File: config.mk
export PLATFORM = asap7
export DESIGN_NAME = nn_layer_seq
export DESIGN_NICKNAME = d
export VERILOG_FILES = /design/src/rtl/nn_pkg.sv /design/src/rtl/nn_mac_unit.sv /design/src/rtl/nn_layer_seq.sv
export SDC_FILE = /design/constraint.sdc
export NUM_CORES = 1
export LEC_CHECK = 0
export BUFFER_PORTS_ARGS = -buffer_cell BUFx3_ASAP7_75t_R
export CAP_MARGIN = 15
export CELL_PAD_IN_SITES_DETAIL_PLACEMENT = 1
export CELL_PAD_IN_SITES_GLOBAL_PLACEMENT = 1
export CORE_ASPECT_RATIO = 1.25
export CORE_UTILIZATION = 35
export CORNER = TC
export DETAILED_ROUTE_END_ITERATION = 12
export PLACE_DENSITY = 0.63
export SLEW_MARGIN = 20
export SYNTH_ARGS = -nofsm -noshare
export SYNTH_HDL_FRONTEND = slang
export SYNTH_SLANG_ARGS = --single-unit
File: constraint.sdc
# times in ps, capacitances in fF
create_clock -name clk_i -period 910 [get_ports clk_i]
set_input_delay 227.5 -clock clk_i [delete_from_list [all_inputs] [get_ports clk_i]]
set_output_delay 227.5 -clock clk_i [all_outputs]
set_load 2 [all_outputs]
File: src/rtl/nn_pkg.sv
// rtl/nn_pkg.sv - shared types, width helpers and saturation for the sequential neuron layer
package nn_pkg;

  typedef enum logic [1:0] {
    ST_IDLE = 2'd0,
    ST_MAC  = 2'd1,
    ST_DONE = 2'd2
  } state_t;

  // Accumulator width: one product plus enough headroom for N_IN terms.
  function automatic int acc_width(input int xw, input int ww, input int n_in);
    return xw + ww + $clog2(n_in);
  endfunction

  // Index width that stays at least one bit for single-entry ranges.
  function automatic int idx_width(input int n);
    return (n < 2) ? 1 : $clog2(n);
  endfunction

  // Clamp an unsigned value to the largest OW-bit code.
  function automatic logic [31:0] sat(input logic [31:0] v, input int ow);
    logic [31:0] max_v;
    max_v = (32'd1 << ow) - 32'd1;
    return (v > max_v) ? max_v : v;
  endfunction

endpackage

File: src/rtl/nn_mac_unit.sv
// rtl/nn_mac_unit.sv - registered multiply-accumulate with clear and saturating result
module nn_mac_unit
  import nn_pkg::*;
#(
  parameter int XW   = 4,
  parameter int WW   = 4,
  parameter int ACCW = 10,
  parameter int OW   = 10
) (
  input  logic            clk_i,
  input  logic            rst_i,
  input  logic            clear_i,
  input  logic            acc_en_i,
  input  logic [XW-1:0]   a_i,
  input  logic [WW-1:0]   b_i,
  output logic [OW-1:0]   sat_o
);

  localparam int PW = XW + WW;

  logic [PW-1:0]   prod;
  logic [ACCW-1:0] acc_q;
  logic [ACCW-1:0] sum;
  logic [31:0]     sat_full;

  // Product and running sum including the current term, so the last term of a
  // neuron can be saturated and stored in the same cycle it is multiplied.
  always_comb begin
    prod     = {{WW{1'b0}}, a_i} * {{XW{1'b0}}, b_i};
    sum      = acc_q + {{(ACCW-PW){1'b0}}, prod};
    sat_full = sat(32'(sum), OW);
    sat_o    = sat_full[OW-1:0];
  end

  // Accumulator register; clear wins over accumulate so a neuron boundary restarts at zero.
  always_ff @(posedge clk_i) begin
    if (rst_i) begin
      acc_q <= '0;
    end else if (clear_i) begin
      acc_q <= '0;
    end else if (acc_en_i) begin
      acc_q <= sum;
    end
  end

endmodule

File: src/rtl/nn_layer_seq.sv
// rtl/nn_layer_seq.sv - time-multiplexed fully-connected layer sharing a single MAC
module nn_layer_seq
  import nn_pkg::*;
#(
  parameter int N_IN  = 4,
  parameter int N_OUT = 8,
  parameter int XW    = 4,
  parameter int WW    = 4,
  parameter int OW    = 10
) (
  input  logic                               clk_i,
  input  logic                               rst_i,
  input  logic                               en_i,
  input  logic                               wr_en_i,
  input  logic [idx_width(N_IN*N_OUT)-1:0]   wr_addr_i,
  input  logic [WW-1:0]                      wr_data_i,
  input  logic                               in_valid_i,
  output logic                               in_ready_o,
  input  logic [N_IN*XW-1:0]                 x_i,
  output logic                               out_valid_o,
  input  logic                               out_ready_i,
  output logic [N_OUT*OW-1:0]                y_o,
  output logic [1:0]                         state_o
);

  localparam int NW   = N_IN * N_OUT;
  localparam int AW   = idx_width(NW);
  localparam int IW   = idx_width(N_IN);
  localparam int JW   = idx_width(N_OUT);
  localparam int ACCW = acc_width(XW, WW, N_IN);

  state_t          state_q, state_d;
  logic [IW-1:0]   i_q;
  logic [JW-1:0]   j_q;
  logic [XW-1:0]   x_q [N_IN];
  logic [WW-1:0]   w_q [NW];
  logic [OW-1:0]   y_q [N_OUT];

  logic            accept, step, last_i, last_j, release_out;
  int              rd_idx;
  logic [XW-1:0]   x_cur;
  logic [WW-1:0]   w_cur;
  logic [OW-1:0]   mac_sat;

  // Handshake qualifiers and the operand pair selected by the (j, i) counters.
  always_comb begin
    accept      = (state_q == ST_IDLE) && in_valid_i && en_i;
    step        = (state_q == ST_MAC) && en_i;
    release_out = (state_q == ST_DONE) && out_ready_i && en_i;
    last_i      = (i_q == IW'(N_IN - 1));
    last_j      = (j_q == JW'(N_OUT - 1));
    rd_idx      = int'(j_q) * N_IN + int'(i_q);
    x_cur       = x_q[i_q];
    w_cur       = w_q[rd_idx[AW-1:0]];
  end

  nn_mac_unit #(
    .XW   (XW),
    .WW   (WW),
    .ACCW (ACCW),
    .OW   (OW)
  ) u_mac (
    .clk_i    (clk_i),
    .rst_i    (rst_i),
    .clear_i  (accept || (step && last_i)),
    .acc_en_i (step),
    .a_i      (x_cur),
    .b_i      (w_cur),
    .sat_o    (mac_sat)
  );

  // FSM state register.
  always_ff @(posedge clk_i) begin
    if (rst_i) begin
      state_q <= ST_IDLE;
    end else begin
      state_q <= state_d;
    end
  end

  // FSM next-state logic.
  always_comb begin
    state_d = state_q;
    case (state_q)
      ST_IDLE: if (accept) state_d = ST_MAC;
      ST_MAC:  if (step && last_i && last_j) state_d = ST_DONE;
      ST_DONE: if (release_out) state_d = ST_IDLE;
      default: state_d = ST_IDLE;
    endcase
  end

  // FSM outputs.
  always_comb begin
    in_ready_o  = (state_q == ST_IDLE);
    out_valid_o = (state_q == ST_DONE);
    state_o     = state_q;
  end

  // Counters, captured input vector and per-neuron result registers.
  always_ff @(posedge clk_i) begin
    if (rst_i) begin
      i_q <= '0;
      j_q <= '0;
      for (int k = 0; k < N_IN; k++) x_q[k] <= '0;
      for (int k = 0; k < N_OUT; k++) y_q[k] <= '0;
    end else if (accept) begin
      i_q <= '0;
      j_q <= '0;
      for (int k = 0; k < N_IN; k++) x_q[k] <= x_i[k*XW +: XW];
    end else if (step) begin
      if (last_i) begin
        i_q      <= '0;
        y_q[j_q] <= mac_sat;
        j_q      <= last_j ? '0 : j_q + JW'(1);
      end else begin
        i_q <= i_q + IW'(1);
      end
    end
  end

  // Weight register file; writes land at the clock edge, so a same-cycle read sees the old value.
  always_ff @(posedge clk_i) begin
    if (rst_i) begin
      for (int k = 0; k < NW; k++) w_q[k] <= WW'(1);
    end else if (wr_en_i && (int'(wr_addr_i) < NW)) begin
      w_q[wr_addr_i] <= wr_data_i;
    end
  end

  // Flatten result registers onto the output bus.
  always_comb begin
    y_o = '0;
    for (int k = 0; k < N_OUT; k++) y_o[k*OW +: OW] = y_q[k];
  end

endmodule
# After elaboration in Yosys (flattened, before gate mapping)

Memories as Yosys holds them, arrays and structs flattened. A register that Yosys moved wholly into a read port is not among the register bits.
Index checks and enable logic that the tools add are counted.

Multiply operators: 1
Reduce and logical (&&, ||, !) cells: 15
Bitwise operators: 4
Equality and inequality tests: 7
Add/subtract/negate cells: 4
Multiplexer cells: 31

Operators by type and width:

| kind                  | number |
|---|---|
| $mux W4               | 5 |
| $mux W1               | 15 |
| $mux W2               | 6 |
| $add A10 B8 Y10       | 1 |
| $mux W10              | 1 |
| $reduce_or A10 Y1     | 1 |
| $mul A4 B4 Y8         | 1 |
| $logic_and A1 B1 Y1   | 7 |
| $mux W3               | 2 |
| $ne A2 B1 Y1 const B  | 3 |
| $pmux W2 S3           | 1 |
| $add A5 B2 Y5         | 1 |
| $mux W5               | 1 |
| $eq A2 B2 Y1 const B  | 2 |
| $or A1 B1 Y1          | 4 |
| $reduce_or A2 Y1      | 2 |
| $reduce_or A4 Y1      | 1 |
| $add A3 B1 Y3 const B | 1 |
| $eq A3 B3 Y1 const B  | 1 |
| $reduce_and A3 Y1     | 1 |
| $add A2 B1 Y2 const B | 1 |
| $eq A2 B1 Y1 const B  | 1 |
| $logic_not A2 Y1      | 1 |
| $reduce_and A2 Y1     | 1 |
| $logic_or A1 B1 Y1    | 1 |

Input bits: 31
RAM bits: 224
Logic and storage cells: 69
Output and inout bits: 84
Register bits after elaboration: 17
Memories: 3

Memories:

| name | words | bits a word | read ports | clocked after memory_dff | write ports | line               | RTL |
|---|---|---|---|---|---|---|---|
| w_q  | 32    | 4           | 1          | 0                        | 32          | nn_layer_seq.sv:36 | `logic [WW-1:0] w_q [NW];` |
| y_q  | 8     | 10          | 8          | 0                        | 8           | nn_layer_seq.sv:37 | `logic [OW-1:0] y_q [N_OUT];` |
| x_q  | 4     | 4           | 1          | 1                        | 4           | nn_layer_seq.sv:35 | `logic [XW-1:0] x_q [N_IN];` |

# Depth between registers and ports, before layout

Gate-level depths: netlist of the first run.

Depth after elaboration: 8
Depth in mapped cells: 25
Mapped depth without buffers: 23

# By module

A second synthesis of the first run with hierarchy kept.

Cell total of the unflattened synthesis: 1355
Area total of the unflattened synthesis: 176.549 um^2

Modules (own cells, without submodules):

| module       | sequential area each (um^2) | cells an instance | instances | area each (um^2) |
|---|---|---|---|---|
| nn_layer_seq | 67.943                      | 1200              | 1         | 157.493 |
| nn_mac_unit  | 2.916                       | 155               | 1         | 19.056 |

# Worst setup path before layout of the first run

No wires, ideal clock.

Kind: reg-to-reg
From: register i_q[0]
To: memory y_q[7][8]
Arrival time: 731.6 ps
Setup time: 20.6 ps
Data required time: 889.4 ps
Path buffers: 2
Clock period less this slack: 752.1 ps
Cell stages (with the launch flop): 24
Path slack: 157.9 ps
Cell sequence: DFFHQNx1 -> BUFx6f -> BUFx2 -> AND2x2 -> AO21x1 -> AOI22x1 -> OA21x2 -> AND4x1 -> AND2x2 -> XNOR2x2 -> XNOR2x2 -> FAx1 -> INVx1 -> FAx1 -> FAx1 -> INVx1 -> MAJx2 -> MAJx2 -> MAJx2 -> NAND2x1 -> OAI22x1 -> OR3x1 -> XNOR2x2 -> AO32x1

RTL lines:

| what                   | line                | RTL |
|---|---|---|
| from (decl)            | nn_layer_seq.sv:33  | `logic [IW-1:0] i_q;` |
| from (signal assigned) | nn_layer_seq.sv:116 | `i_q <= i_q + IW'(1);` |
| to (decl)              | nn_layer_seq.sv:37  |  |

==> results of run 1 <==
-- worst min-delay path by stage --
stage | to | slack [ps]
after floorplan | y_q[7][5]$_SDFFCE_PN0P_ | 51
after global placement | y_q[7][5]$_SDFFCE_PN0P_ | 52
after detailed placement | y_q[7][5]$_SDFFCE_PN0P_ | 53
after CTS | y_q[7][5]$_SDFFCE_PN0P_ | 53
after global routing | y_q[7][5]$_SDFFCE_PN0P_ | 55
final | y_q[7][6]$_SDFFCE_PN0P_ | 53
-- cells by family after synthesis --
logic type               share of synthesized area [%]
buffers and inverters                            9.619
AND/OR/NAND/NOR                                  20.37
adder cells (fa/ha/maj)                          1.423
XOR/XNOR                                         2.396
AO/OA/AOI/OAI                                    25.75
flip-flops                                       40.44
-- layout by cell type (no fill, tap or decap), types with 3 or more instances in the layout --
master and count:
AND4x1 12, BUFx3 126, OA211x2 74, FAx1 9
OR2x2 9, OAI22x1 4, OAI21x1 104, MAJx2 5
OR5x1 6, AND3x1 71, AND2x2 40, NAND3x1 13
DFFHQNx1 241, AOI21x1 3, BUFx16f 12, NOR2x1 16
INVx1 213, OR4x1 13, AO33x2 3, AO21x1 93
NAND2x1 111, OA21x2 124, AOI22x1 6, AO32x1 9
XNOR2x2 19, BUFx8 3, XOR2x2 5, INVx3 5
OR3x1 92
-- cell type report --
| class | count | area, um^2 |
|---|---|---|
| timing repair buffer | 129 | 11.42 |
| clock buffer | 22 | 5.599 |
| multi-input combinational | 849 | 87.51 |
| inverter | 216 | 9.535 |
| sequential | 243 | 70.89 |
| clock inverter | 3 | 0.4666 |
| tap | 184 | 5.365 |
| fill | 2923 | 305.5 |
-- synthesized netlist by cell type, types with 12 or more instances --
cell,n
DFFHQNx1,243
INVx1,214
OA21x2,124
NAND2x1,111
OAI21x1,104
AO21x1,93
OR3x1,92
BUFx2,84
OA211x2,74
AND3x1,71
AND2x2,40
XNOR2x2,19
NOR2x1,16
NAND3x1,13
OR4x1,13
AND4x1,12
-- state kept, by name, indices dropped and copies added (netlist names), named ones only --
signal       cells
w_q            128
x_q             16
j_q              3
state_o          2
i_q              2
u_mac.acc_q     10
y_q             80
-- power breakdown --
group / internal [mW] / switching, mW / leakage [nW]
clock: 0.130 / 0.115 / 8.89
sequential: 0.322 / 0.00334 / 53.2
combinational: 0.0186 / 0.0309 / 138
total: 0.470 / 0.149 / 200
-- stage by stage --
stage	cell area, um^2	utilization, %	instances	total power [mW]	hold slack [ps]
floorplan	175.2	-	1403	0.3768	50.79
global placement	184.7	37.22	1621	0.3861	52.48
detailed placement	184.7	37.22	1621	0.3864	53.32
CTS	190.8	38.44	1646	0.6238	53.31
global route	190.8	38.44	1646	0.6333	54.94
finish	190.8	38.44	1646	0.6194	52.92
-- per-layer routing --
layer  GRT usage, %  vias to the layer above  part of all wire, %
M4            1.391                       66                  5.1
M6                0                        0                    0
M1                -                     4776                    -
M2            18.72                     6975                   40
M7                0                        -                    0
M3            19.31                      401                   53
M5            1.423                        0                  1.9
-- critical path: cells and delay by family (launching register included) --
family,cells,cell delay (ps)
buffers and inverters,3,74
xor gates and xnor gates,3,107
AOI/OAI and AO/OA,3,83
and+or+nand+nor,6,195
DFF,1,67
adders and majority gates,6,281
==> summary.md, run 1 <==
| Metric | Value |
|---|---|
| Peak VDD IR | 0.001353 V |
| Routed wl M4 | 221 um |
| TNS Setup | 0 ps |
| Fin crit share | 95.51% |
| Overall Global Routing Usage | 8.511% |
| Worst EP required | roughly 980 ps |
| Fin nets | approximately 1,500 |
| Post-detail-place hpwl | between 3000 and 4000 um |
| Mean Syn Cell Area | 0.1249 um^2 |
| Path type of the worst setup path | flop to flop |
| Share of cells above drive strength 1 | 30.23% |
| P&R area growth vs syn | 8.878% |
| Yosys warns | 1 |
| Wirelength, routed | 4295 um |
| Starting Density | 35.31% |
| Asr flop ratio synth | 0% |
| First-pass GRT wire length | 6449 um |
| HP Class | flop to flop |
| Post-Place Setup Slack | 41.73 ps |
| First drt pass iteration count | 3 |
| Initial DRC Count | a little over 200 |
| Dominant cell type by area after synthesis | DFFHQNx1 |
| Crit-path cells | BUFx6f, NAND2x1, AO33x2, OR5x1, AND4x1, AND2x2, XNOR2x2, XNOR2x2, FAx1, INVx1, FAx1, FAx1, INVx1, MAJx2, MAJx2, MAJx2, NAND2x1, OAI22x1, OR3x1, XNOR2x2, AO32x1 |
| Worst Slack Setup Final | between 40 and 50 ps |
| FF-to-FF path depth | 21 |
| RR Startpoint | i_q[1]$_SDFFE_PP0P_ |
| Top FF cell, synth | DFFHQNx1 |
| Ranking of synthesized cells by area | DFFHQNx1, OA21x2, OAI21x1 |
| Worst EP arrival | 936 ps |
| Worst Path Max Fanout | 69 |
| Peak Freq | approximately 1200 MHz |
| Startpoint types | flop |
| # setup viols final | 0 |
| Final Hold Fails | 0 |
| CTS tree | done |
| Worst R2R Setup Slack | just over 40 ps |
| Via Count | roughly 12,000 |
| Cell variety after synth | 37 |
| Critical-path top delay cell | FAx1 |
| Core area | roughly 500 um^2 |
| Clock skew | 8.223 ps |
| Std-Cell Rows | 92 |
| Cell Area, Synth | approximately 180 um^2 |
| Worst hold start | y_q[7][6]$_SDFFCE_PN0P_ |
| Residual DRC | 0 |
| Cell Pwr Density | 3247 nW/um^2 |
| Io pins | ~120 |
| Worst-path clk slew | about 17 ps |
| Final min period | 869.2 ps |
| Top cell type's share of synthesized area | 40.44% |
| Post-CTS setup buffer count | 0 |
| Gr ovfl total | 0 |
| Number of max-cap violations | 0 |
| Die Y | 27.02 um |
| CTS HTree Levels | 1 |
| CP Capture Point | y_q[7][8]$_SDFFCE_PN0P_ |
| P_leak | 200.2 nW |
| Resized cells post-CTS | 0 |
| Sequential area share after synthesis | 40.44% |
| Max incr delay on CP | 100 ps |
| CTS Buffer Depth | 3 |
| Syn Inst Count | 1,403 |
| Cts hold-fix bufs | 0 |
| Syn Nets | 1,443 |
| Slew Viols, Final | 0 |
| Hold depth | 1 |
| Routed Antenna Nets | 0 |
| Clk Tree Root Cell | BUFx8 |
| M2 WL | 1722 um |
| Die ar. | 594.7 um^2 |
| RSZ-0062 raised after global routing | no |
| Worst-margin pin slew | roughly 190 ps |
| Clock Latency Late Sink | 84 ps |
| Vias in the first global route | around 11,000 |
| Width of the die | about 22 um |
| Worst setup EP type | flop |
| Slew margin rel. | 40.10% |
| Clock Sinks | 243 |
| M3 Wirelength | 2268 um |
| WL/cell | 2.609 um |
| PortBufs | 114 |
| Register bit total from synthesis | between 200 and 250 |
| Reg-to-reg endpoint | y_q[7][8]$_SDFFCE_PN0P_ |
| Status | complete, no violations |
| CP Launch Point | i_q[1]$_SDFFE_PP0P_ |
| Placer Congestion | 0.5496 |
| Cts bufs inserted | 15 |
| DR vias/cell | 7.423 |
| Pin count of the biggest net entering global routing | 70 |
| Ant. Diodes | 0 |
Note: power is estimated with default switching activity, not from simulation.
==> inputs of run 2 (changes only) <==
==> constraint.sdc (replaced) <==
# times in ps, capacitances in fF
create_clock -name clk_i -period 920 [get_ports clk_i]
set_input_delay 230 -clock clk_i [delete_from_list [all_inputs] [get_ports clk_i]]
set_output_delay 230 -clock clk_i [all_outputs]
set_load 2 [all_outputs]
==> summary.md, run 2 (synthesized netlist as in run 1, its figures left out) <==
| Metric | Value |
|---|---|
| Clock Latency Late Sink | 84 ps |
| Hold Crit Endpoint | y_q[7][5]$_SDFFCE_PN0P_ |
| CTS HTree Levels | 1 |
| Cts hold-fix bufs | 0 |
| Clk Tree Root Cell | BUFx8 |
| M2 WL | around 1700 um |
| Sw power | 0.1443 mW |
| Pin count of the biggest net entering global routing | 70 |
| Worst hold start | y_q[7][5]$_SDFFCE_PN0P_ |
| Routed Antenna Nets | 0 |
| Hold WS | 52.89 ps |
| Via Count | 12,250 |
| Slew margin rel. | 37.68% |
| Int Power | 0.4677 mW |
| Post-Place Setup Slack | between 50 and 60 ps |
| Max reg flops | between 100 and 150 |
| Resized cells post-CTS | 0 |
| Most frequent cells in the layout | DFFHQNx1, INVx1, BUFx3 |
| Fin nets | 1,494 |
| FF-to-FF path depth | 23 |
| Biggest register | w_q |
| First-pass GRT wire length | 6550 um |
| Io pins | 115 |
| Die Y | 27.02 um |
| Residual DRC | 0 |
| Clock Sinks | 243 |
| Reg-to-reg endpoint | y_q[4][8]$_SDFFCE_PN0P_ |
| Switching share of power | 23.57% |
| Worst EP arrival | 941 ps |
| Cell Pwr Density | roughly 3200 nW/um^2 |
| Hold depth | 1 |
| Vias in the first global route | 11,250 |
| HP Class | flop to flop |
| Worst Slack Setup Final | 46.52 ps |
| Logic pwr share | 8.1% |
| Worst setup EP type | flop |
| PortBufs | 114 |
| Commonest non-fill, non-tap cell in the layout | DFFHQNx1 |
| Slew Viols, Final | 0 |
| P_leak | 200.6 nW |
| Worst-path clk slew | 16 ps |
| WL/cell | 2.675 um |
| Share of cells above drive strength 1 | 30.18% |
| P&R area growth vs syn | 8.812% |
| Peak VDD IR | 0.001590 V |
| Fin crit share | between 90% and 100% |
| Total chip power | 0.6123 mW |
| Post-CTS setup buffer count | 0 |
| Startpoint types | flop |
| RR Startpoint | i_q[0]$_SDFFE_PP0P_ |
| Std-Cell Rows | 92 |
| Clock Power Share | 39.4% |
| Clock skew | between 8 and 9 ps |
| Core area | 496.3 um^2 |
| Final Hold Fails | 0 |
| Gr ovfl total | 0 |
| Path type of the worst setup path | flop to flop |
| Worst R2R Setup Slack | roughly 47 ps |
| Top flop regs | w_q: 128 flops, y_q: 80 flops, x_q: 16 flops |
| Peak Freq | around 1100 MHz |
| Starting Density | 35.31% |
| Die ar. | 594.7 um^2 |
| RSZ-0062 raised after global routing | no |
| Status | complete, no violations |
| Cts bufs inserted | 15 |
| Worst-margin pin slew | 199.4 ps |
| Routed wl M4 | 220 um |
| Worst EP required | 987 ps |
| Ant. Diodes | 0 |
| Overall Global Routing Usage | 8.683% |
| Initial DRC Count | 330 |
| # setup viols final | 0 |
| First drt pass iteration count | 3 |
| Width of the die | about 22 um |
| M3 Wirelength | 2362 um |
| Number of max-cap violations | 0 |
| Worst Path Max Fanout | 46 |
| Final min period | 873.5 ps |
| Post-detail-place hpwl | around 3200 um |
| CTS tree | done |
| CTS Buffer Depth | 3 |
| Flop pwr share | 52.5% |
| Placer Congestion | roughly 0.57 |
| Wirelength, routed | 4401 um |
| DR vias/cell | 7.449 |
| TNS Setup | 0 ps |
run 2: cell count changes in the layout (fill, tap and decap cells not counted):
cell / previous run / this run
BUFx4f: 2 / 1
BUFx3: 126 / 125
INVx3: 5 / 4
BUFx2: 2 / 3
CKINVDCx5p33: 1 / 0
BUFx10: 2 / 4
run 2: layout make-up:
cell class | instances | area, um^2
clock buffers | 23 | 5.759
multi-input cells | 849 | 87.51
inverters | 216 | 9.535
fillers | 2910 | 305.6
flip-flops and latches | 243 | 70.89
clock inverters | 1 | 0.07290
well taps | 184 | 5.365
repair buffers | 129 | 11.53
run 2: worst max-delay path by stage:
stage / from / slack (ps) / end
final: i_q[0]$_SDFFE_PP0P_ / 47 / y_q[4][8]$_SDFFCE_PN0P_
after global routing: i_q[0]$_SDFFE_PP0P_ / 7 / y_q[4][8]$_SDFFCE_PN0P_
after CTS: i_q[0]$_SDFFE_PP0P_ / 52 / y_q[4][8]$_SDFFCE_PN0P_
after detailed placement: i_q[0]$_SDFFE_PP0P_ / 52 / y_q[7][8]$_SDFFCE_PN0P_
after global placement: i_q[0]$_SDFFE_PP0P_ / 61 / y_q[7][8]$_SDFFCE_PN0P_
after floorplan: i_q[0]$_SDFFE_PP0P_ / 168 / y_q[7][8]$_SDFFCE_PN0P_
run 2: layer usage:
metal  vias up  share of wire (%)  GRT usage [%]
M5           0                1.7          1.363
M1        4776                  -              -
M3         389                 54          19.93
M6           0                  0              0
M2        7031                 40          19.01
M7           -                  0              0
M4          57                5.0          1.305
run 2: per-stage QoR:
| step | cell area (um^2) | util, % | cells |
|---|---|---|---|
| 6_report | 190.7 | 38.42 | 1645 |
| 3_3_place_gp | 184.8 | 37.24 | 1621 |
| 4_1_cts | 190.7 | 38.42 | 1645 |
| 2_1_floorplan | 175.2 | - | 1403 |
| 5_1_grt | 190.7 | 38.42 | 1645 |
| 3_5_place_dp | 184.8 | 37.24 | 1621 |
run 2: critical path, cell delays in order, from the launching register on:
cell	delay, ps
DFFHQNx2	83
BUFx10	43
BUFx6f	36
NAND2x1	14
OA211x2	27
OR4x1	17
OA21x2	25
AND4x1	43
AND2x2	30
XNOR2x2	36
XNOR2x2	31
FAx1	37
INVx1	18
FAx1	104
FAx1	47
INVx1	18
MAJx2	31
MAJx2	32
MAJx2	35
NAND2x1	17
OAI22x1	18
OR3x1	32
XNOR2x2	40
OA21x2	27
run 2: power by group through the flow:
stage | logic [mW] | clock network, mW | registers, mW
after floorplan | 0.0409 | 0 | 0.332
after global placement | 0.0499 | 0 | 0.332
after detailed placement | 0.0501 | 0 | 0.332
after CTS | 0.0502 | 0.245 | 0.322
after global routing | 0.0523 | 0.254 | 0.321
final | 0.0495 | 0.241 | 0.322
==> inputs of run 3 (changes only) <==
--- a/config.mk
+++ b/config.mk
@@ -13,6 +13,7 @@
 export CORE_UTILIZATION = 35
 export CORNER = TC
 export DETAILED_ROUTE_END_ITERATION = 12
+export GPL_TIMING_DRIVEN = 0
 export PLACE_DENSITY = 0.63
 export SLEW_MARGIN = 20
 export SYNTH_ARGS = -nofsm -noshare
==> summary.md, run 3 (synthesized netlist as in run 1, its figures left out) <==
| Metric | Value |
|---|---|
| Status | complete, no violations |
| Slew Viols, Final | 0 |
| Io pins | 115 |
| Biggest register | w_q |
| First drt pass iteration count | 4 |
| Worst EP arrival | 931 ps |
| Path type of the worst setup path | flop to flop |
| WL/cell | 2.868 um |
| Startpoint types | flop |
| Fill cell count | 3,033 |
| Worst hold start | y_q[7][5]$_SDFFCE_PN0P_ |
| Crit path buffers/inverters | 2 |
| Share of cells above drive strength 1 | 33.57% |
| Fin nets | roughly 1,600 |
| Cell Pwr Density | about 3100 nW/um^2 |
| Reg-to-reg endpoint | y_q[7][9]$_SDFFCE_PN0P_ |
| CTS Buffer Depth | 3 |
| PortBufs | 113 |
| Die Y | around 27 um |
| Crit-path cells | INVx1, AND2x4, AO33x2, OR5x1, AND4x1, AND2x2, XNOR2x2, XNOR2x2, FAx1, INVx1, FAx1, NAND2x1, AO221x1, AND4x1, OA211x2, OA21x2, AOI21x1, XOR2x2, AO32x2 |
| DR vias/cell | 7.551 |
| Routed Antenna Nets | 0 |
| Most frequent cells in the layout | DFFHQNx1, INVx1, OA21x2 |
| Final min period | 863.9 ps |
| Core area | approximately 500 um^2 |
| Max reg flops | around 130 |
| Residual DRC | 0 |
| Area occupied by multi-input gates | just under 90 um^2 |
| Pin count of the biggest net entering global routing | 25 |
| Number of max-cap violations | 0 |
| Fin crit share | between 90 and 100% |
| Clk Tree Root Cell | BUFx8 |
| Routed wl M4 | 329 um |
| Register area | 70.86 um^2 |
| Top flop regs | w_q: 128 flops, y_q: 80 flops, x_q: 16 flops |
| Max incr delay on CP | 129 ps |
| P&R area growth vs syn | 11.93% |
| Via Count | 13,020 |
| Cts hold-fix bufs | 0 |
| First-pass GRT wire length | slightly above 7000 um |
| Std-Cell Rows | 92 |
| Worst-margin pin slew | ~170 ps |
| Critical-path top delay cell | FAx1 |
| Ant. Diodes | 0 |
| Clock Sinks | around 240 |
| P_leak | 207.7 nW |
| Clock Latency Late Sink | 85 ps |
| Final Hold Fails | 0 |
| RSZ-0062 raised after global routing | no |
| Post-detail-place hpwl | 3750 um |
| Worst Slack Setup Final | 56.08 ps |
| Hold Crit Endpoint | y_q[7][5]$_SDFFCE_PN0P_ |
| Wirelength, routed | about 4900 um |
| Starting Density | a little over a third |
| Initial DRC Count | 302 |
| Peak Freq | 1158 MHz |
| Vias in the first global route | roughly 12,000 |
| M3 Wirelength | 2609 um |
| M2 WL | approximately 1900 um |
| Peak VDD IR | approximately 0.0012 V |
| Post-Place Setup Slack | 57.18 ps |
| Commonest non-fill, non-tap cell in the layout | DFFHQNx1 |
| Overall Global Routing Usage | 9.802% |
| Hold depth | 1 |
| Cts bufs inserted | 15 |
| Die ar. | 594.7 um^2 |
| Clock skew | roughly 8.4 ps |
| FF-to-FF path depth | 19 |
| Post-CTS setup buffer count | 0 |
| Slew margin rel. | 46.76% |
| Crit-path leading delay family | simple AND/OR/NAND/NOR gates |
| Width of the die | 22.01 um |
| Resized cells post-CTS | 0 |
| RR Startpoint | j_q[0]$_SDFFE_PP0P_ |
| Total chip power | 0.6073 mW |
| CTS HTree Levels | 1 |
| Worst-path clk slew | 18 ps |
| HP Class | flop to flop |
| Placer Congestion | 0.5902 |
| # setup viols final | 0 |
| Worst Path Max Fanout | 8 |
| TNS Setup | 0 ps |
| Gr ovfl total | 0 |
| Worst setup EP type | flop |
| CTS tree | done |
| Worst EP required | 988 ps |
| Worst R2R Setup Slack | 56 ps |
[run 3: cell types whose count changed in the layout (fill, tap and decap cells not counted), sizes merged]
cell / change
BUF: +76
INV: +2
CKINVDC: +1
[run 3: worst max path at each step]
| stage | from | slack (ps) | depth (start not counted) | end |
|---|---|---|---|---|
| 3_5_place_dp | j_q[0]$_SDFFE_PP0P_ | 57 | 19 | y_q[4][8]$_SDFFCE_PN0P_ |
| 6_report | j_q[0]$_SDFFE_PP0P_ | 56 | 19 | y_q[7][9]$_SDFFCE_PN0P_ |
| 2_1_floorplan | i_q[0]$_SDFFE_PP0P_ | 168 | 23 | y_q[7][8]$_SDFFCE_PN0P_ |
| 5_1_grt | j_q[0]$_SDFFE_PP0P_ | 29 | 19 | y_q[7][9]$_SDFFCE_PN0P_ |
| 4_1_cts | j_q[0]$_SDFFE_PP0P_ | 57 | 19 | y_q[7][9]$_SDFFCE_PN0P_ |
| 3_3_place_gp | j_q[0]$_SDFFE_PP0P_ | 58 | 19 | y_q[4][8]$_SDFFCE_PN0P_ |
[run 3: cell type report]
type,instances,share of cell area (%)
plain buffers,95,3.747
repair buffers,113,5.040
multi-input cells,849,44.62
inverters,216,4.847
well taps,184,2.736
clock inverters,4,0.3345
clock buffers,20,2.550
flip-flops and latches,243,36.13
[run 3: layer usage]
layer  share of wire [%]  global-route usage (%)
M2                    39                   21.89
M3                    53                   22.20
M4                   6.7                   1.594
M5                   1.5                   1.329
M6                     0                       0
M7                     0                       0
[run 3: stage by stage]
stage	utilization [%]	hold WS, ps	instances	area (um^2)
after global placement	38.38	52.63	1700	190.5
after global routing	39.52	54.81	1724	196.1
final	39.52	53.33	1724	196.1
after detailed placement	38.38	53.33	1700	190.5
after CTS	39.52	53.32	1724	196.1
after floorplan	-	50.79	1403	175.2
[run 3: worst reg2reg max path, delay by kind of cell, from the launching register on]
| kind | cells | stage delay, ps |
|---|---|---|
| buf+inv | 2 | 65 |
| simple gates | 6 | 243 |
| compound gates | 6 | 191 |
| xor+xnor | 3 | 123 |
| flops | 1 | 73 |
| fa+ha+maj | 2 | 153 |
[run 3: power by group]
part	internal, mW	switching [mW]
Combinational	0.0206	0.0340
Clock	0.116	0.116
Sequential	0.318	0.00282
